**src/rtl/tamagotchi_pkg.sv**
```systemverilog
// Shared definitions for the Tamagotchi state controller: one-hot state
// encoding and the default stat width.
package tamagotchi_pkg;

    localparam int unsigned StateW       = 5;
    localparam int unsigned StatWDefault = 8;

    // INTRO is the all-zero code; the remaining states are one-hot.
    typedef enum logic [StateW-1:0] {
        StIntro     = 5'd0,
        StIdle      = 5'd1,
        StDormindo  = 5'd2,
        StComendo   = 5'd4,
        StDandoAula = 5'd8,
        StMorto     = 5'd16
    } estado_e;

endpackage

```
**src/rtl/divisor_tick.sv**
```systemverilog
// Free-running divider: strobe_o is high for one cycle out of every TICK_DIV,
// in the cycle where the internal count sits at TICK_DIV-1.
module divisor_tick #(
    parameter int unsigned TICK_DIV = 4194304
) (
    input  logic clk_i,
    input  logic rst_ni,
    output logic strobe_o
);

    localparam int unsigned CntW = (TICK_DIV > 1) ? $clog2(TICK_DIV) : 1;
    localparam logic [CntW-1:0] CntMax = CntW'(TICK_DIV - 1);

    logic [CntW-1:0] cnt_q, cnt_d;

    // Strobe on the last count, then wrap to zero.
    always_comb begin
        strobe_o = (cnt_q == CntMax);
        cnt_d    = strobe_o ? '0 : cnt_q + CntW'(1);
    end

    // Count register.
    always_ff @(posedge clk_i or negedge rst_ni) begin
        if (!rst_ni) begin
            cnt_q <= '0;
        end else begin
            cnt_q <= cnt_d;
        end
    end

endmodule

```
**src/rtl/controlador_estados_param.sv**
```systemverilog
// Tamagotchi pet-state controller. Evaluates the pet state once per tick from
// latched buttons and the hunger/happiness/sleep stats, with a long-press
// return to INTRO and a registered low-stat alert.
// Optional: define CONTROLADOR_AUTO_SLEEP_EN to send an unattended IDLE pet to
// DORMINDO after IDLE_TIMEOUT quiet evaluations.
module controlador_estados_param
    import tamagotchi_pkg::*;
#(
    parameter int unsigned STAT_W         = StatWDefault,
    parameter int unsigned TICK_DIV       = 4194304,
    parameter int unsigned RESET_HOLD_CYC = 4194304,
    parameter int unsigned LOW_THR        = 32,
    parameter int unsigned IDLE_TIMEOUT   = 16
) (
    input  logic              clk,
    input  logic              rst_n,
    input  logic              b1,
    input  logic              b2,
    input  logic [STAT_W-1:0] fome,
    input  logic [STAT_W-1:0] felicidade,
    input  logic [STAT_W-1:0] sono,
    output logic [StateW-1:0] estado,
    output logic              alerta,
    output logic              tick
);

    localparam int unsigned HoldW = $clog2(RESET_HOLD_CYC + 1);
    localparam logic [HoldW-1:0] HoldMax = HoldW'(RESET_HOLD_CYC);

    // Elaboration-time parameter sanity checks.
    if (TICK_DIV < 2) begin : g_bad_tick_div
        $error("TICK_DIV must be >= 2");
    end
    if (RESET_HOLD_CYC < 1) begin : g_bad_hold
        $error("RESET_HOLD_CYC must be >= 1");
    end
    if (IDLE_TIMEOUT < 1) begin : g_bad_idle
        $error("IDLE_TIMEOUT must be >= 1");
    end

    estado_e          estado_q, estado_d;
    logic             b1_lat_q, b1_lat_d, b2_lat_q, b2_lat_d;
    logic [HoldW-1:0] hold_q, hold_d;
    logic             alerta_q, alerta_d;
    logic             tick_q;
    logic             eval_strobe;
    logic             b1_eff, b2_eff, rst_req, any_zero, any_low, dead;

    divisor_tick #(
        .TICK_DIV (TICK_DIV)
    ) u_divisor_tick (
        .clk_i    (clk),
        .rst_ni   (rst_n),
        .strobe_o (eval_strobe)
    );

    // Button latches, long-press counter and stat predicates.
    always_comb begin
        b1_eff   = b1_lat_q | b1;
        b2_eff   = b2_lat_q | b2;
        rst_req  = (hold_q == HoldMax);
        any_zero = (fome == '0) || (felicidade == '0) || (sono == '0);
        any_low  = (32'(fome) < LOW_THR) || (32'(felicidade) < LOW_THR) ||
                   (32'(sono) < LOW_THR);
        dead     = (estado_q == StMorto) || any_zero;
        b1_lat_d = eval_strobe ? 1'b0 : b1_eff;
        b2_lat_d = eval_strobe ? 1'b0 : b2_eff;
        if (b1 && b2) begin
            hold_d = rst_req ? hold_q : hold_q + HoldW'(1);
        end else begin
            hold_d = '0;
        end
        // A granted long-press is consumed at the evaluation.
        if (eval_strobe && rst_req) begin
            hold_d = '0;
        end
        alerta_d = any_low && (estado_q != StMorto);
    end

`ifdef CONTROLADOR_AUTO_SLEEP_EN
    localparam int unsigned IdleW = $clog2(IDLE_TIMEOUT + 1);
    localparam logic [IdleW-1:0] IdleLast = IdleW'(IDLE_TIMEOUT - 1);

    logic [IdleW-1:0] idle_q, idle_d;
    logic             idle_hit;

    // Count quiet evaluations spent in IDLE; any button or leaving IDLE restarts.
    always_comb begin
        idle_d   = (b1 || b2) ? '0 : idle_q;
        idle_hit = 1'b0;
        if (eval_strobe) begin
            if (!rst_req && !dead && (estado_q == StIdle) && !b1_eff && !b2_eff) begin
                if (idle_q == IdleLast) begin
                    idle_hit = 1'b1;
                    idle_d   = '0;
                end else begin
                    idle_d = idle_q + IdleW'(1);
                end
            end else begin
                idle_d = '0;
            end
        end
    end

    // Idle counter register.
    always_ff @(posedge clk or negedge rst_n) begin
        if (!rst_n) begin
            idle_q <= '0;
        end else begin
            idle_q <= idle_d;
        end
    end
`endif

    // Next-state evaluation, only on the tick strobe.
    always_comb begin
        estado_d = estado_q;
        if (eval_strobe) begin
            if (rst_req) begin
                estado_d = StIntro;
            end else if (dead) begin
                estado_d = StMorto;
`ifdef CONTROLADOR_AUTO_SLEEP_EN
            end else if (idle_hit) begin
                estado_d = StDormindo;
`endif
            end else begin
                case (estado_q)
                    StIdle: begin
                        case ({b1_eff, b2_eff})
                            2'b10:   estado_d = StComendo;
                            2'b01:   estado_d = StDormindo;
                            2'b11:   estado_d = StDandoAula;
                            default: estado_d = StIdle;
                        endcase
                    end
                    default: begin
                        if (b1_eff || b2_eff) begin
                            estado_d = StIdle;
                        end
                    end
                endcase
            end
        end
    end

    // State, latch, counter and output registers.
    always_ff @(posedge clk or negedge rst_n) begin
        if (!rst_n) begin
            estado_q <= StIntro;
            b1_lat_q <= 1'b0;
            b2_lat_q <= 1'b0;
            hold_q   <= '0;
            alerta_q <= 1'b0;
            tick_q   <= 1'b0;
        end else begin
            estado_q <= estado_d;
            b1_lat_q <= b1_lat_d;
            b2_lat_q <= b2_lat_d;
            hold_q   <= hold_d;
            alerta_q <= alerta_d;
            tick_q   <= eval_strobe;
        end
    end

    assign estado = estado_q;
    assign alerta = alerta_q;
    assign tick   = tick_q;

endmodule

```
**config.mk**
```make
export PLATFORM = ihp-sg13g2
export DESIGN_NAME = controlador_estados_param
export DESIGN_NICKNAME = d
export VERILOG_FILES = /design/src/rtl/tamagotchi_pkg.sv /design/src/rtl/divisor_tick.sv /design/src/rtl/controlador_estados_param.sv
export SDC_FILE = /design/constraint.sdc
export NUM_CORES = 1
export LEC_CHECK = 0
export ABC_AREA = 1
export BUFFER_PORTS_ARGS = -buffer_cell sg13g2_buf_2
export CELL_PAD_IN_SITES_DETAIL_PLACEMENT = 0
export CELL_PAD_IN_SITES_GLOBAL_PLACEMENT = 1
export CORE_UTILIZATION = 40
export CTS_CLUSTER_SIZE = 7
export DETAILED_ROUTE_END_ITERATION = 8
export GPL_TIMING_DRIVEN = 0
export HOLD_SLACK_MARGIN = 0.12
export PLACE_DENSITY = 0.82
export SLEW_MARGIN = 10
export SYNTH_ARGS = -nofsm -noshare
export SYNTH_HDL_FRONTEND = slang
export SYNTH_SLANG_ARGS = --single-unit
```
**constraint.sdc**
```tcl
create_clock -name clk -period 3.2 [get_ports clk]
set_input_delay 0.64 -clock clk [delete_from_list [all_inputs] [get_ports clk]]
set_output_delay 0.64 -clock clk [all_outputs]
set_load 0.02 [all_outputs]
```
**ihp-sg13g2_excerpts/config.mk**
```make
# Some lines of ihp-sg13g2/config.mk
# The design's config.mk overrides what is set with ?=.
export DONT_USE_CELLS += \
sg13g2_lgcp_1 \
sg13g2_sighold \
sg13g2_slgcp_1 \
sg13g2_dfrbp_2
export CORE_MARGIN ?= 17.5
export PLACE_DENSITY ?= 0.65
export MIN_ROUTING_LAYER    ?= Metal2
export MAX_ROUTING_LAYER    ?= Metal5
```
**ihp-sg13g2_excerpts/tech.lef**
```lef
# Some lines of ihp-sg13g2/lef/sg13g2_tech.lef
LAYER Metal2
  TYPE ROUTING ;
  DIRECTION VERTICAL ;
  PITCH 0.48 ;
  WIDTH 0.20 ;
END Metal2
LAYER Metal3
  TYPE ROUTING ;
  DIRECTION HORIZONTAL ;
  PITCH 0.42 ;
  WIDTH 0.20 ;
END Metal3
LAYER Metal4
  TYPE ROUTING ;
  DIRECTION VERTICAL ;
  PITCH 0.48 ;
  WIDTH 0.20 ;
END Metal4
LAYER Metal5
  TYPE ROUTING ;
  DIRECTION HORIZONTAL ;
  PITCH 0.42 ;
  WIDTH 0.20 ;
END Metal5
# Some lines of ihp-sg13g2/lef/sg13g2_stdcell.lef
SITE CoreSite
  CLASS CORE ;
  SIZE 0.48 BY 3.78 ;
END CoreSite
```
**ihp-sg13g2_excerpts/setRC.tcl**
```tcl
# Some lines of ihp-sg13g2/setRC.tcl
# kohm/um and pF/um, for estimates until the routed wires are extracted.
set_layer_rc -layer Metal2 -resistance 2.53519E-03 -capacitance 1.69121E-04
set_layer_rc -layer Metal3 -resistance 1.54329E-03 -capacitance 1.82832E-04
set_layer_rc -layer Metal4 -resistance 6.31424E-04 -capacitance 1.66454E-04
set_layer_rc -layer Metal5 -resistance 6.84051E-04 -capacitance 8.57431E-05
set_wire_rc -signal -resistance 2.07259E-03 -capacitance 1.73072E-04
set_wire_rc -clock -resistance 2.48603E-03 -capacitance 1.44812E-04
```
**ihp-sg13g2_excerpts/cells.lib**
```liberty
/* Excerpt of the cell library that the flow read, with its values unchanged. Cells: for some kinds
   of gate, the type with the most total area after synthesis (run 1). Some cells of the worst setup
   path after layout (run 1) are included. Delay tables are given for some arcs of that path, cut to
   the rows and columns near its slews and loads. Further tables are examples, with their first few
   index points only. Other cells, attributes and tables are omitted. */
/* ihp-sg13g2/lib/sg13g2_stdcell_typ_1p20V_25C.lib */
library (sg13g2_stdcell_typ_1p20V_25C) {
  delay_model : table_lookup;
  capacitive_load_unit (1,pf);
  leakage_power_unit : "1pW";
  time_unit : "1ns";
  voltage_unit : "1V";
  nom_temperature : 25;
  nom_voltage : 1.2;
  operating_conditions (sg13g2_stdcell_typ_1p20V_25C) {
    process : 1;
    temperature : 25;
    voltage : 1.2;
  }
  lu_table_template (TIMING_DELAY_7x7ds1) {
    variable_1 : input_net_transition;
    variable_2 : total_output_net_capacitance;
  }
  power_lut_template (passive_POWER_7x1ds1) {
    variable_1 : input_transition_time;
  }
  cell (sg13g2_dfrbpq_1) {
    area : 48.9888;
    cell_leakage_power : 510.516;
    pin (Q) {
      direction : "output";
      function : "IQ";
      max_capacitance : 0.3;
      timing () {
        related_pin : "CLK";
        timing_sense : non_unate;
        timing_type : rising_edge;
        cell_rise (TIMING_DELAY_7x7ds1) {
          index_1 ("0.0186, 0.0966, 0.174");
          index_2 ("0.001, 0.0234");
          values ( \
            "0.156312, 0.221556", \
            "0.193883, 0.259702", \
            "0.219552, 0.28525" \
          );
        }
      }
    }
    pin (CLK) {
      direction : "input";
      capacitance : 0.00276968;
      rise_capacitance : 0.00296935;
      fall_capacitance : 0.00253673;
      internal_power () {
        rise_power (passive_POWER_7x1ds1) {
          index_1 ("0.0186, 0.0966");
          values ( \
            "0.0110468, 0.0106605" \
          );
        }
      }
    }
    pin (D) {
      direction : "input";
      capacitance : 0.00141962;
      rise_capacitance : 0.00140953;
      fall_capacitance : 0.00142972;
    }
    pin (RESET_B) {
      direction : "input";
      capacitance : 0.00508666;
      rise_capacitance : 0.00509659;
      fall_capacitance : 0.00507838;
    }
    ff (IQ,IQN) {
      clear : "RESET_B'";
      clocked_on : "CLK";
      next_state : "D";
    }
  }
  cell (sg13g2_inv_1) {
    area : 5.4432;
    cell_leakage_power : 63.0032;
    pin (Y) {
      direction : "output";
      function : "!(A)";
      max_capacitance : 0.3;
    }
    pin (A) {
      direction : "input";
      capacitance : 0.00286745;
      rise_capacitance : 0.0029192;
      fall_capacitance : 0.00281571;
    }
  }
  cell (sg13g2_nand2_1) {
    area : 7.2576;
    pin (Y) {
      direction : "output";
      function : "!(A*B)";
      max_capacitance : 0.3;
      timing () {
        related_pin : "B";
        timing_sense : negative_unate;
        timing_type : combinational;
        cell_rise (TIMING_DELAY_7x7ds1) {
          index_1 ("0.0966, 0.174");
          index_2 ("0.001, 0.0234");
          values ( \
            "0.0522366, 0.133473", \
            "0.0659379, 0.1681" \
          );
        }
      }
    }
    pin (A) {
      direction : "input";
      capacitance : 0.00288593;
      rise_capacitance : 0.00292764;
      fall_capacitance : 0.00284422;
    }
    pin (B) {
      direction : "input";
      capacitance : 0.00297812;
      rise_capacitance : 0.00309603;
      fall_capacitance : 0.0028602;
    }
  }
  cell (sg13g2_nand2_2) {
    area : 10.8864;
    pin (Y) {
      direction : "output";
      function : "!(A*B)";
      max_capacitance : 0.6;
      timing () {
        related_pin : "B";
        timing_sense : negative_unate;
        timing_type : combinational;
        cell_fall (TIMING_DELAY_7x7ds1) {
          index_1 ("0.0186, 0.0966");
          index_2 ("0.001, 0.0468");
          values ( \
            "0.0335398, 0.133185", \
            "0.0573555, 0.170153" \
          );
        }
      }
    }
    pin (A) {
      direction : "input";
      capacitance : 0.00559162;
      rise_capacitance : 0.00568422;
      fall_capacitance : 0.00549903;
    }
    pin (B) {
      direction : "input";
      capacitance : 0.00571313;
      rise_capacitance : 0.00595231;
      fall_capacitance : 0.00547395;
    }
  }
  cell (sg13g2_nand3_1) {
    area : 9.072;
    pin (Y) {
      direction : "output";
      function : "!(A*B*C)";
      max_capacitance : 0.3;
      timing () {
        related_pin : "A";
        timing_sense : negative_unate;
        timing_type : combinational;
        cell_fall (TIMING_DELAY_7x7ds1) {
          index_1 ("0.0966, 0.174, 0.3294");
          index_2 ("0.001, 0.0234");
          values ( \
            "0.0694206, 0.217081", \
            "0.0856332, 0.252329", \
            "0.108146, 0.311207" \
          );
        }
      }
    }
    pin (A) {
      direction : "input";
      capacitance : 0.00287977;
      rise_capacitance : 0.00291574;
      fall_capacitance : 0.0028438;
    }
    pin (B) {
      direction : "input";
      capacitance : 0.00300949;
      rise_capacitance : 0.00311491;
      fall_capacitance : 0.00290407;
    }
    pin (C) {
      direction : "input";
      capacitance : 0.00297917;
      rise_capacitance : 0.00310025;
      fall_capacitance : 0.00285809;
    }
  }
  cell (sg13g2_nand4_1) {
    area : 10.8864;
    pin (Y) {
      direction : "output";
      function : "!(A*B*C*D)";
      max_capacitance : 0.3;
      timing () {
        related_pin : "A";
        timing_sense : negative_unate;
        timing_type : combinational;
        cell_fall (TIMING_DELAY_7x7ds1) {
          index_1 ("0.0186, 0.0966, 0.174, 0.3294");
          index_2 ("0.001, 0.0234");
          values ( \
            "0.0571422, 0.23621", \
            "0.0832838, 0.269501", \
            "0.101703, 0.302745", \
            "0.128065, 0.362824" \
          );
        }
      }
    }
    pin (A) {
      direction : "input";
      capacitance : 0.00287103;
      rise_capacitance : 0.00290247;
      fall_capacitance : 0.00283958;
    }
    pin (B) {
      direction : "input";
      capacitance : 0.00301034;
      rise_capacitance : 0.00310698;
      fall_capacitance : 0.00291369;
    }
    pin (C) {
      direction : "input";
      capacitance : 0.00302907;
      rise_capacitance : 0.00313842;
      fall_capacitance : 0.00291972;
    }
    pin (D) {
      direction : "input";
      capacitance : 0.00299934;
      rise_capacitance : 0.00312127;
      fall_capacitance : 0.00287742;
    }
  }
  cell (sg13g2_nor2_1) {
    area : 7.2576;
    cell_leakage_power : 82.9235;
    pin (Y) {
      direction : "output";
      function : "!(A+B)";
      max_capacitance : 0.3;
    }
    pin (A) {
      direction : "input";
      capacitance : 0.00304068;
      rise_capacitance : 0.00301218;
      fall_capacitance : 0.00306918;
    }
    pin (B) {
      direction : "input";
      capacitance : 0.00291906;
      rise_capacitance : 0.00299277;
      fall_capacitance : 0.00284534;
    }
  }
  cell (sg13g2_nor3_1) {
    area : 9.072;
    pin (Y) {
      direction : "output";
      function : "!(A+B+C)";
      max_capacitance : 0.3;
      timing () {
        related_pin : "C";
        timing_sense : negative_unate;
        timing_type : combinational;
        cell_rise (TIMING_DELAY_7x7ds1) {
          index_1 ("0.174, 0.3294");
          index_2 ("0.001, 0.0234");
          values ( \
            "0.0963977, 0.315647", \
            "0.11943, 0.375461" \
          );
        }
      }
    }
    pin (A) {
      direction : "input";
      capacitance : 0.00301098;
      rise_capacitance : 0.00297013;
      fall_capacitance : 0.00305182;
    }
    pin (B) {
      direction : "input";
      capacitance : 0.00302226;
      rise_capacitance : 0.00301265;
      fall_capacitance : 0.00303188;
    }
    pin (C) {
      direction : "input";
      capacitance : 0.00289876;
      rise_capacitance : 0.00297618;
      fall_capacitance : 0.00282134;
    }
  }
}
```
# --- The excerpt's cells in the synthesized netlist (run 1) ---
synth_cells_by_type:
  columns: ["cell", "n", "total_area_um2"]
  rows:
  - ["dfrbpq_1", 54, 2645.4]
  - ["nor2_1", 47, 341.1]
  - ["nor3_1", 32, 290.3]
  - ["inv_1", 45, 244.9]
  - ["nand2_1", 22, 159.7]
  - ["nand3_1", 14, 127.0]
  - ["nand4_1", 11, 119.8]
  - ["nand2_2", 2, 21.8]
  - ["other types (10)", 50, 609.6]
  - ["all cells", 277, 4559.6]

# --- Slew, load and delay along the final worst setup path (run 1) ---
# Extracted parasitics: loads include the wires, and delays are computed at the effective capacitance, not at the whole load.
layout_path_start:
  path_kind: "flip-flop to flip-flop"
  launch_clk_at_ns: 0.2269
layout_path_arcs:
  columns: ["cell", "pins", "edge_in_out", "input_wire_delay_ns", "input_slew_ns", "fanout", "output_load_pF", "arc_delay_ns", "t_out_ns"]
  rows:
  - ["dfrbpq_1", "CLK -> Q", "rise -> rise", 0.0000, 0.0453, 4, 0.0214, 0.2286, 0.4555]
  - ["nand2_2", "B -> Y", "rise -> fall", 0.0002, 0.0940, 2, 0.0132, 0.0864, 0.5421]
  - ["nor3_2", "C -> Y", "fall -> rise", 0.0002, 0.0586, 2, 0.0082, 0.0914, 0.6336]
  - ["nand4_1", "A -> Y", "rise -> fall", 0.0000, 0.0904, 3, 0.0157, 0.2032, 0.8369]
  - ["nor3_1", "C -> Y", "fall -> rise", 0.0002, 0.2036, 2, 0.0082, 0.1735, 1.0106]
  - ["nand4_1", "A -> Y", "rise -> fall", 0.0001, 0.1583, 3, 0.0178, 0.2462, 1.2568]
  - ["nor3_2", "C -> Y", "fall -> rise", 0.0002, 0.2335, 2, 0.0078, 0.1278, 1.3848]
  - ["nand3_1", "A -> Y", "rise -> fall", 0.0000, 0.1128, 3, 0.0178, 0.1866, 1.5714]
  - ["nor3_1", "C -> Y", "fall -> rise", 0.0002, 0.1741, 2, 0.0088, 0.1730, 1.7447]
  - ["nand3_1", "A -> Y", "rise -> fall", 0.0001, 0.1609, 3, 0.0161, 0.1928, 1.9376]
  - ["nor3_2", "C -> Y", "fall -> rise", 0.0001, 0.1690, 8, 0.0377, 0.2656, 2.2034]
  - ["nand3_1", "A -> Y", "rise -> fall", 0.0003, 0.2733, 1, 0.0044, 0.1289, 2.3325]
  - ["nand2_1", "B -> Y", "fall -> rise", 0.0000, 0.0995, 1, 0.0022, 0.0570, 2.3896]
layout_capture:
  arrival_time_ns: 2.3896
  t_required_ns: 3.3161
  setup_slack_ns: 0.9266

==> results of run 1 <==
-- path summary, 6_finish.rpt --
check                                        start                      end  slack [ns]  cells after the start
setup / recovery           u_divisor_tick.cnt_q[0]                estado[3]        0.93                     12
hold / removal             u_divisor_tick.cnt_q[3]  u_divisor_tick.cnt_q[3]        0.29                      1
setup reg to reg           u_divisor_tick.cnt_q[0]                estado[3]        0.93                     12
hold reg to reg            u_divisor_tick.cnt_q[3]  u_divisor_tick.cnt_q[3]        0.29                      1
max in group asynchronous                    rst_n                 b1_lat_q        1.98                      4
min in group asynchronous                    rst_n  u_divisor_tick.cnt_q[6]        0.88                      3
-- Yosys cell counts --
master    instances  area (sq um)
nand4_1          11           120
nor4_1            5          54.4
xnor2_1          10           145
nand2_2           2          21.8
nand3_1          14           127
o21ai_1           4          36.3
nor2_1           47           341
and2_1            3          27.2
nor3_2            9           147
xor2_1            4          58.1
a21oi_1           7          63.5
inv_1            45           245
nand2_1          22           160
dfrbpq_1         54          2650
and3_1            2          25.4
nor2b_1           5          45.4
nor3_1           32           290
buf_1             1          7.26
-- worst max-delay path, cell delays in order, from the launching register on --
cell      delay, ns
dfrbpq_1       0.23
nand2_2        0.09
nor3_2         0.09
nand4_1        0.20
nor3_1         0.17
nand4_1        0.25
nor3_2         0.13
nand3_1        0.19
nor3_1         0.17
nand3_1        0.19
nor3_2         0.27
nand3_1        0.13
nand2_1        0.06
-- cell families after synthesis --
group	after synthesis	share of synthesized area [%]
simple gates	152	29.8
flops	54	58.0
compound gates	11	2.19
xor+xnor	14	4.46
buf+inv	46	5.53
-- power by group through the flow --
stage               clock [mW]  combinational [mW]  sequential [mW]
floorplan                    0             0.00589            0.917
global placement             0              0.0281            0.916
detailed placement           0              0.0319            0.916
CTS                      0.252              0.0321            0.903
global route             0.278              0.0352            0.901
finish                   0.246              0.0315            0.903
-- routing by layer --
layer	vias up	GRT usage, %	routed length (um)
Metal5	-	0	0
Metal2	849	12.5	3540
Metal1	1055	-	-
Metal4	0	0	43
Metal3	12	8.36	3260
-- flip-flops by register name (all words and copies together), names as in the netlist --
register and cells:
u_divisor_tick.cnt_q 22, b2_lat_q 1, hold_q 23, tick 1, alerta 1, estado 5
b1_lat_q 1
-- through the flow --
step / setup WS [ns] / cell area [sq um] / cells / total power, mW / utilization [%]
6_report: 0.927 / 5090 / 333 / 1.18 / 47.0
5_1_grt: 0.520 / 5090 / 333 / 1.21 / 47.0
4_1_cts: 0.904 / 5090 / 333 / 1.19 / 47.0
3_5_place_dp: 0.946 / 4950 / 322 / 0.948 / 45.7
3_3_place_gp: 0.970 / 4870 / 311 / 0.944 / 45.0
2_1_floorplan: 1.34 / 4560 / 277 / 0.923 / -
-- final cells by class --
type	count	area (sq um)	share of cell area [%]
Sequential cell	54	2650	52.0
Multi-Input combinational cell	177	1660	32.7
Timing Repair Buffer	45	388	7.63
Inverter	45	245	4.81
Clock buffer	9	131	2.57
Clock inverter	2	10.9	0.214
Buffer	1	7.26	0.143
==> run metrics, run 1 <==
outcome finished, final reports clean; synthesis-to-layout area growth 11.6%; # diodes 0; final hold slack 0.286 ns; share of layout cells above drive strength 1 16.2%; RSZ-0062 raised after global routing false; I/O Pins 35; CTS tree done; clk slew on worst S/H paths 0.05 ns; Net Sw Frac 13.4%; Die ar. 0.0201 sq mm; post-route minimum period 2.27 ns; initial antenna violation count 0; post-DR vias/cell 5.75; sequential share of the synthesized area 58.0%; post-synthesis cell type count 18; synthesized area 0.00456 sq mm; Slew HR 88.7%; H-tree depth 3; first-pass GRT wire length 11.8 mm; Mapped Cells 277; P per Cell Area 232 mW/mm^2; DR DRC count 0; final hold violation count 0; vias in the first global route 2,010; Critical Path RT 3.32 ns; Fin Setup TNS 0 ns; Clk pwr share 20.8%; Clock Skews 0.00453 ns; Switch Pwr 159 uW; Max Slew Vio Count 0; I/O Buffers 34; Pleak 376 nW; IR drop worst, VDD 2120 uV; Iteration-0 DRC Markers 96; row count 27; pin count of the biggest net entering global routing 9; clk sinks 54; Crit. End Element register; Worst setup SP type register; Tot GR Track Use 5.11%; register bit total from synthesis 54; worst hold path class register to register; Worst Max-Slew Pin Slew 0.284 ns; GPL Wtd Cong 0.567; via count 1,916; area of the core 0.0108 sq mm; die width 142 um; commonest non-fill, non-tap cells in the layout 54 x dfrbpq_1, 47 x inv_1, 47 x nor2_1; YS warnings 1; logic gate share of total power 2.7%; starting density of the core 42.1%; max-fanout violation count 0; final setup violation count 0; antenna-violating nets left 0; 1st-pass router iterations 4; Syn Area/Cell 16.5 sq um; post-CTS setup buffers 0; crit path DAT 2.39 ns; Worst-Skew Late Latency 0.23 ns; sequential power share 76.5%; fill cell count 649; hold_buf cts 0; wire per inst 20.5 um; Tap Cells 0; Syn Nets 305; max-cap violation count 0; maximum clock path buffer count 2; cts bufs inserted 9; dpl hpwl 5.31 mm; root buffer cell buf_4; crit-path max FO 8; crit share post-route 71.0%; # resized after CTS 0; grt ovf 0; final WL 6.84 mm; CP Class register to register; internal power 1.02 mW; chip height 142 um; most common cell after layout, fill and taps aside dfrbpq_1; nets 361; fmax 440 MHz
Power figures use the tool's default switching activity.
==> run 2: changes to the inputs <==
==> constraint.sdc (replaced) <==
create_clock -name clk -period 2.11 [get_ports clk]
set_input_delay 0.422 -clock clk [delete_from_list [all_inputs] [get_ports clk]]
set_output_delay 0.422 -clock clk [all_outputs]
set_load 0.02 [all_outputs]
==> run 2 against run 1 <==
Clock skew barely moved. Non-clock buffer count rose by 49. Clock power rose by 53%. Routed wire length rose by 15%. Combinational power rose by 52%. Fmax rose by 17%. Critical path type unchanged. Largest cell class unchanged. Largest power group unchanged. Highest routed layer unchanged.
==> run metrics, run 2 (synthesis results as in run 1) <==
CTS tree done; cts bufs inserted 9 (unchanged); placed cells 322 (unchanged); Slew HR 90.0% (+1.4 points); H-tree depth 3 (unchanged); pin count of the biggest net entering global routing 9 (unchanged); Worst-Skew Late Latency 0.23 ns (about the same); FF-to-FF path depth 12 (unchanged); GPL Wtd Cong 0.567 (unchanged); r2r setup slk 0.16 ns (-0.76 ns); startpoint of the worst register-to-register path u_divisor_tick.cnt_q[3]; first-pass GRT wire length 12.7 mm (+7.8%); outcome finished, final reports clean; antenna-violating nets left 0 (unchanged); crit share post-route 92.3% (+21 points); crit-path cells inv_1, nor3_2, nand4_1, nor3_1, nand4_1, nor3_2, nand3_1, nor3_1, nand3_1, buf_1, nor4_1, a21oi_2; area of the core 0.0108 sq mm (unchanged); max reg flops 23 (unchanged); sequential cell area 0.00265 sq mm (+0.27%); Critical Path Max Stage Delay 0.20 ns (-0.07 ns); hold_buf cts 0 (unchanged); IR drop worst, VDD 3420 uV (+61%); RSZ-0062 raised after global routing true; max-fanout violation count 0 (unchanged); CP Class register to register; wire per inst 20.7 um (+0.65%); worst reg2reg path endpoint estado[0]; Fin Setup TNS 0 ns (unchanged); # diodes 0 (unchanged); Clock Skews 0.00430 ns (-0.000230 ns); clk slew on worst S/H paths 0.05 ns (about the same); Crit. End Element register; nets 410 (+14%); I/O Pins 35 (unchanged); Tot GR Track Use 5.53% (+0.41 points); synthesis-to-layout area growth 21.4%; CP max-delay cell dfrbpq_1; Max Slew Vio Count 0 (unchanged); crit path DAT 2.06 ns (-0.33 ns); commonest non-fill, non-tap cells in the layout 57 x buf_1, 50 x dfrbpq_1, 47 x inv_1; max-cap violation count 0 (unchanged); DR DRC count 0 (unchanged); Multi-input gate area 0.00173 sq mm (+4.3%); clk sinks 54 (unchanged); post-route minimum period 1.95 ns (-0.325 ns); P per Cell Area 324 mW/mm^2 (+40%); final instance area 0.00554 sq mm (+8.8%); 1st-pass router iterations 4 (unchanged); dpl hpwl 5.31 mm (unchanged); crit-path max FO 3 (-5); Worst Max-Slew Pin Slew 0.250 ns (-0.0343 ns); share of layout cells above drive strength 1 20.7% (+4.5 points); row count 27 (unchanged); via count 2,120 (+11%); Placement Cell Area 0.00495 sq mm (unchanged); final hold violation count 0 (unchanged); most common cell after layout, fill and taps aside buf_1; die width 142 um (unchanged); Most flops, register hold_q; final setup violation count 0 (unchanged); Critical Path RT 2.22 ns (-1.10 ns); CP startpoint u_divisor_tick.cnt_q[3]; Post-Layout Cell Count 382 (+15%); chip height 142 um (unchanged); fill cell count 620 (-4.5%); fmax 513 MHz (+17%); root buffer cell buf_4; initial antenna violation count 0 (unchanged); crit path to estado[0]; Tap Cells 0 (unchanged); grt ovf 0 (unchanged); Pleak 354 nW (-5.7%); Die ar. 0.0201 sq mm (unchanged); Worst setup SP type register; maximum clock path buffer count 2 (unchanged); worst hold path class register to register; starting density of the core 42.1% (unchanged); vias in the first global route 2,135 (+6.2%); post-DR vias/cell 5.55 (-3.5%); Iteration-0 DRC Markers 112 (+17%); I/O Buffers 34 (unchanged); final WL 7.90 mm (+15%)
## run 2: changes by cell type in the layout (fill, tap and decap cells not counted), moves of 3 or more
cell      previous run  this run
nand2_1             22        12
buf_2               34        37
buf_1               12        57
dfrbpq_1            54        50
dfrbpq_2             0         4
nand2_2              2        12
## run 2: critical path: cells and delay by family (launching register included)
kind | cells | cell delay, ns
AND/OR/NAND/NOR | 9 | 1.41
buffers and inverters | 2 | 0.17
flip-flops | 1 | 0.20
AO/OA/AOI/OAI | 1 | 0.06
## run 2: metal layers
| metal | vias up | GRT usage [%] | wire length [um] |
|---|---|---|---|
| Metal5 | - | 0 | 0 |
| Metal4 | 0 | 0 | 87 |
| Metal3 | 22 | 8.68 | 3450 |
| Metal2 | 942 | 14.0 | 4360 |
| Metal1 | 1156 | - | - |
## run 2: where the power goes
group	switching [mW]	internal (mW)
sequential	0.00125	1.37
combinational	0.0275	0.0203
clock	0.215	0.160
total	0.244	1.55
## run 2: worst min-delay path by stage
stage,start,to,slack (ns),cells past startpoint
after floorplan,u_divisor_tick.cnt_q[13],u_divisor_tick.cnt_q[13],0.26,1
after global placement,u_divisor_tick.cnt_q[3],u_divisor_tick.cnt_q[3],0.27,1
after detailed placement,u_divisor_tick.cnt_q[3],u_divisor_tick.cnt_q[3],0.28,1
after CTS,u_divisor_tick.cnt_q[3],u_divisor_tick.cnt_q[3],0.29,1
after global routing,u_divisor_tick.cnt_q[13],u_divisor_tick.cnt_q[13],0.30,1
final,u_divisor_tick.cnt_q[3],u_divisor_tick.cnt_q[3],0.28,1
## run 2: repair_timing
item	CTS	global route
setup buffers	33	21
gates resized for setup	0	23
setup endpoints to repair	9	20
pin swaps	8	17
hold endpoints to repair	0	0
## run 2: cell type report
type                    instances  area share (%)
plain buffers                   1           0.131
clock buffers                   9            2.36
clock inverters                 2           0.197
inverters                      45            4.42
multi-input cells             177            31.3
flip-flops and latches         54            47.9
repair buffers                 94            13.7
## run 2: through the flow
step / total power, mW / hold slack (ns) / setup WS [ns] / utilization, %
after detailed placement: 1.44 / 0.276 / -0.144 / 45.7
after CTS: 1.80 / 0.289 / 0.00513 / 49.3
after global routing: 1.84 / 0.301 / -0.0422 / 51.1
after floorplan: 1.40 / 0.260 / 0.247 / -
final: 1.79 / 0.284 / 0.162 / 51.1
after global placement: 1.43 / 0.269 / -0.120 / 45.0
==> run 3: changes to the inputs <==
--- a/config.mk
+++ b/config.mk
@@ -9,6 +9,7 @@
 export BUFFER_PORTS_ARGS = -buffer_cell sg13g2_buf_2
 export CELL_PAD_IN_SITES_DETAIL_PLACEMENT = 0
 export CELL_PAD_IN_SITES_GLOBAL_PLACEMENT = 1
+export CORE_ASPECT_RATIO = 0.9
 export CORE_UTILIZATION = 40
 export CTS_CLUSTER_SIZE = 7
 export DETAILED_ROUTE_END_ITERATION = 8
==> constraint.sdc (replaced) <==
create_clock -name clk -period 2.11 [get_ports clk]
set_input_delay 0.211 -clock clk [delete_from_list [all_inputs] [get_ports clk]]
set_output_delay 0.211 -clock clk [all_outputs]
set_load 0.02 [all_outputs]
==> run 3 against run 2 <==
Global-route usage down 0.53 points. Clock skew up 0.0014 ns. Die area about the same. Clock power down 2%. Register-to-register slack better by 0.02 ns. Hold slack worse by 0.099 ns. Critical path depth unchanged. Critical path type unchanged. Critical endpoint is now estado[4]. Largest power group unchanged. Highest routed layer unchanged.
==> run metrics, run 3 (synthesis results as in run 1) <==
final core occ 48.8% (-2.4 points); initial antenna violation count 0 (unchanged); H-tree depth 3 (unchanged); final WL 7.16 mm (-9.3%); CP max-delay cell dfrbpq_2; CP startpoint u_divisor_tick.cnt_q[2]; most common cell after layout, fill and taps aside dfrbpq_1; pin count of the biggest net entering global routing 9 (unchanged); Tap Cells 0 (unchanged); nets 385 (-6.1%); final hold slack 0.185 ns (-0.0987 ns); WP buf/inv 1 (-1); DR DRC count 0 (unchanged); via count 1,982 (-6.5%); commonest non-fill, non-tap cells in the layout 50 x dfrbpq_1, 47 x inv_1, 45 x nor2_1; # diodes 0 (unchanged); Die ar. 0.0201 sq mm (about the same); r2r setup slk 0.19 ns (+0.02 ns); Overall Power 1.79 mW (-0.35%); sequential power share 76.7% (+0.3 points); area of the core 0.0110 sq mm (+1.5%); crit path to estado[4]; CTS tree done; GPL Wtd Cong 0.571 (+0.69%); startpoint of the worst register-to-register path u_divisor_tick.cnt_q[2]; Worst setup SP type register; starting density of the core 41.5% (-0.63 points); first-pass GRT wire length 11.4 mm (-10%); fin worst setup slack 0.185 ns (+0.0232 ns); worst reg2reg path endpoint estado[4]; wire per inst 20.1 um (-3.0%); post-DR vias/cell 5.55 (about the same); IR drop worst, VDD 3870 uV (+13%); dpl hpwl 5.25 mm (-1.2%); pre-CTS setup slack -0.190 ns (-0.0460 ns); final hold violation count 0 (unchanged); grt ovf 0 (unchanged); final setup violation count 0 (unchanged); clk slew on worst S/H paths 0.05 ns (about the same); critical path depth 12 (unchanged); crit-path max FO 5 (+2); max reg flops 23 (unchanged); Clk pwr share 20.7% (-0.2 points); hold_buf cts 0 (unchanged); Switch Pwr 237 uW (-2.6%); P per Cell Area 333 mW/mm^2 (+2.9%); Critical Path RT 2.23 ns (about the same); cts bufs inserted 9 (unchanged); Pleak 373 nW (+5.3%); post-route minimum period 1.92 ns (-0.0232 ns); antenna-violating nets left 0 (unchanged); fill cell count 642 (+3.5%); logic gate share of total power 2.6% (about the same); share of layout cells above drive strength 1 21.6% (+0.89 points); Clock Skews 0.00566 ns (+0.00136 ns); I/O Pins 35 (unchanged); die width 148 um (+4.1%); max-fanout violation count 0 (unchanged); worst hold stages 3 (+2); Worst-Skew Late Latency 0.24 ns (about the same); crit-path cells nand3_1, nor3_2, nand4_1, nor3_2, nand4_1, nor3_2, nand4_1, nor3_2, nand4_1, buf_4, nand2_2, nand2_2; Tot GR Track Use 4.99% (-0.53 points); crit path DAT 2.04 ns (-0.02 ns); crit share post-route 91.2% (-1.1 points); maximum clock path buffer count 2 (unchanged); Critical Path Max Stage Delay 0.20 ns (about the same); Slew HR 90.8% (+0.77 points); sequential cell area 0.00265 sq mm (unchanged); Crit. End Element register; FF-to-FF path depth 12 (unchanged); CP top delay family simple AND/OR/NAND/NOR gates; 1st-pass router iterations 4 (unchanged); outcome finished, final reports clean; root buffer cell buf_4; Multi-input gate area 0.00174 sq mm (+0.21%); synthesis-to-layout area growth 17.6%; worst hold path class input port to register; RSZ-0062 raised after global routing true; row count 26 (-3.7%); chip height 136 um (-3.9%); Worst Max-Slew Pin Slew 0.230 ns (-0.0194 ns); Net Sw Frac 13.3% (-0.31 points); clk sinks 54 (unchanged); Most flops, register hold_q; vias in the first global route 2,042 (-4.4%); CP Class register to register; Iteration-0 DRC Markers 127 (+13%); max-cap violation count 0 (unchanged); I/O Buffers 34 (unchanged); internal power 1.55 mW (about the same); fmax 520 MHz (+1.2%); Max Slew Vio Count 0 (unchanged)
==> run 3: changes by cell type in the layout (fill, tap and decap cells not counted) <==
| cell | previous run | this run |
|---|---|---|
| buf_2 | 37 | 35 |
| nand2_2 | 12 | 9 |
| nand2_1 | 12 | 15 |
| buf_1 | 57 | 33 |
| buf_4 | 10 | 11 |
| nor3_2 | 11 | 13 |
| nor3_1 | 30 | 28 |
==> run 3: through the flow <==
step                      cell area (sq um)  TNS (ns)  cells
after floorplan                        4560         0    277
after global placement                 4870    -0.678    311
after detailed placement               4940     -1.24    321
after CTS                              5150         0    340
after global routing                   5360    -0.613    357
final                                  5360         0    357
==> run 3: area by class of cell <==
| cell class | instances | area share [%] |
|---|---|---|
| buffer | 1 | 0.135 |
| clock buffer | 9 | 2.44 |
| clock inverter | 2 | 0.203 |
| inverter | 45 | 4.57 |
| multi-input combinational | 177 | 32.4 |
| sequential | 54 | 49.5 |
| timing repair buffer | 69 | 10.8 |
==> run 3: power by group through the flow <==
| stage | sequential, mW | combinational (mW) | clock [mW] |
|---|---|---|---|
| final | 1.37 | 0.0466 | 0.370 |
| after global routing | 1.37 | 0.0526 | 0.425 |
| after CTS | 1.37 | 0.0477 | 0.382 |
| after detailed placement | 1.39 | 0.0477 | 0 |
| after global placement | 1.39 | 0.0424 | 0 |
| after floorplan | 1.39 | 0.00892 | 0 |
==> run 3: worst min-delay path, cell delays in order <==
cell	delay [ns]
buf_2	0.06
nand2_1	0.06
nor3_1	0.05
==> run 3: worst min path at each step <==
stage,slack (ns),start,end
floorplan,0.26,u_divisor_tick.cnt_q[13],u_divisor_tick.cnt_q[13]
global placement,0.27,u_divisor_tick.cnt_q[3],u_divisor_tick.cnt_q[3]
detailed placement,0.27,u_divisor_tick.cnt_q[13],u_divisor_tick.cnt_q[13]
CTS,0.18,b1,hold_q[18]
global route,0.18,b1,hold_q[18]
finish,0.19,b1,hold_q[18]
==> run 3: timing repair <==
item / in CTS / in global routing
setup buffers: 8 / 17
resized for setup: 0 / 20
pin swaps: 8 / 20
endpoints found under the setup margin: 9 / 16
==> run 3: per-layer routing <==
layer / up-vias / global-route usage [%] / wire (um)
Metal1: 1106 / - / -
Metal2: 859 / 12.4 / 4050
Metal3: 17 / 8.12 / 3020
Metal4: 0 / 0 / 94
Metal5: - / 0 / 0
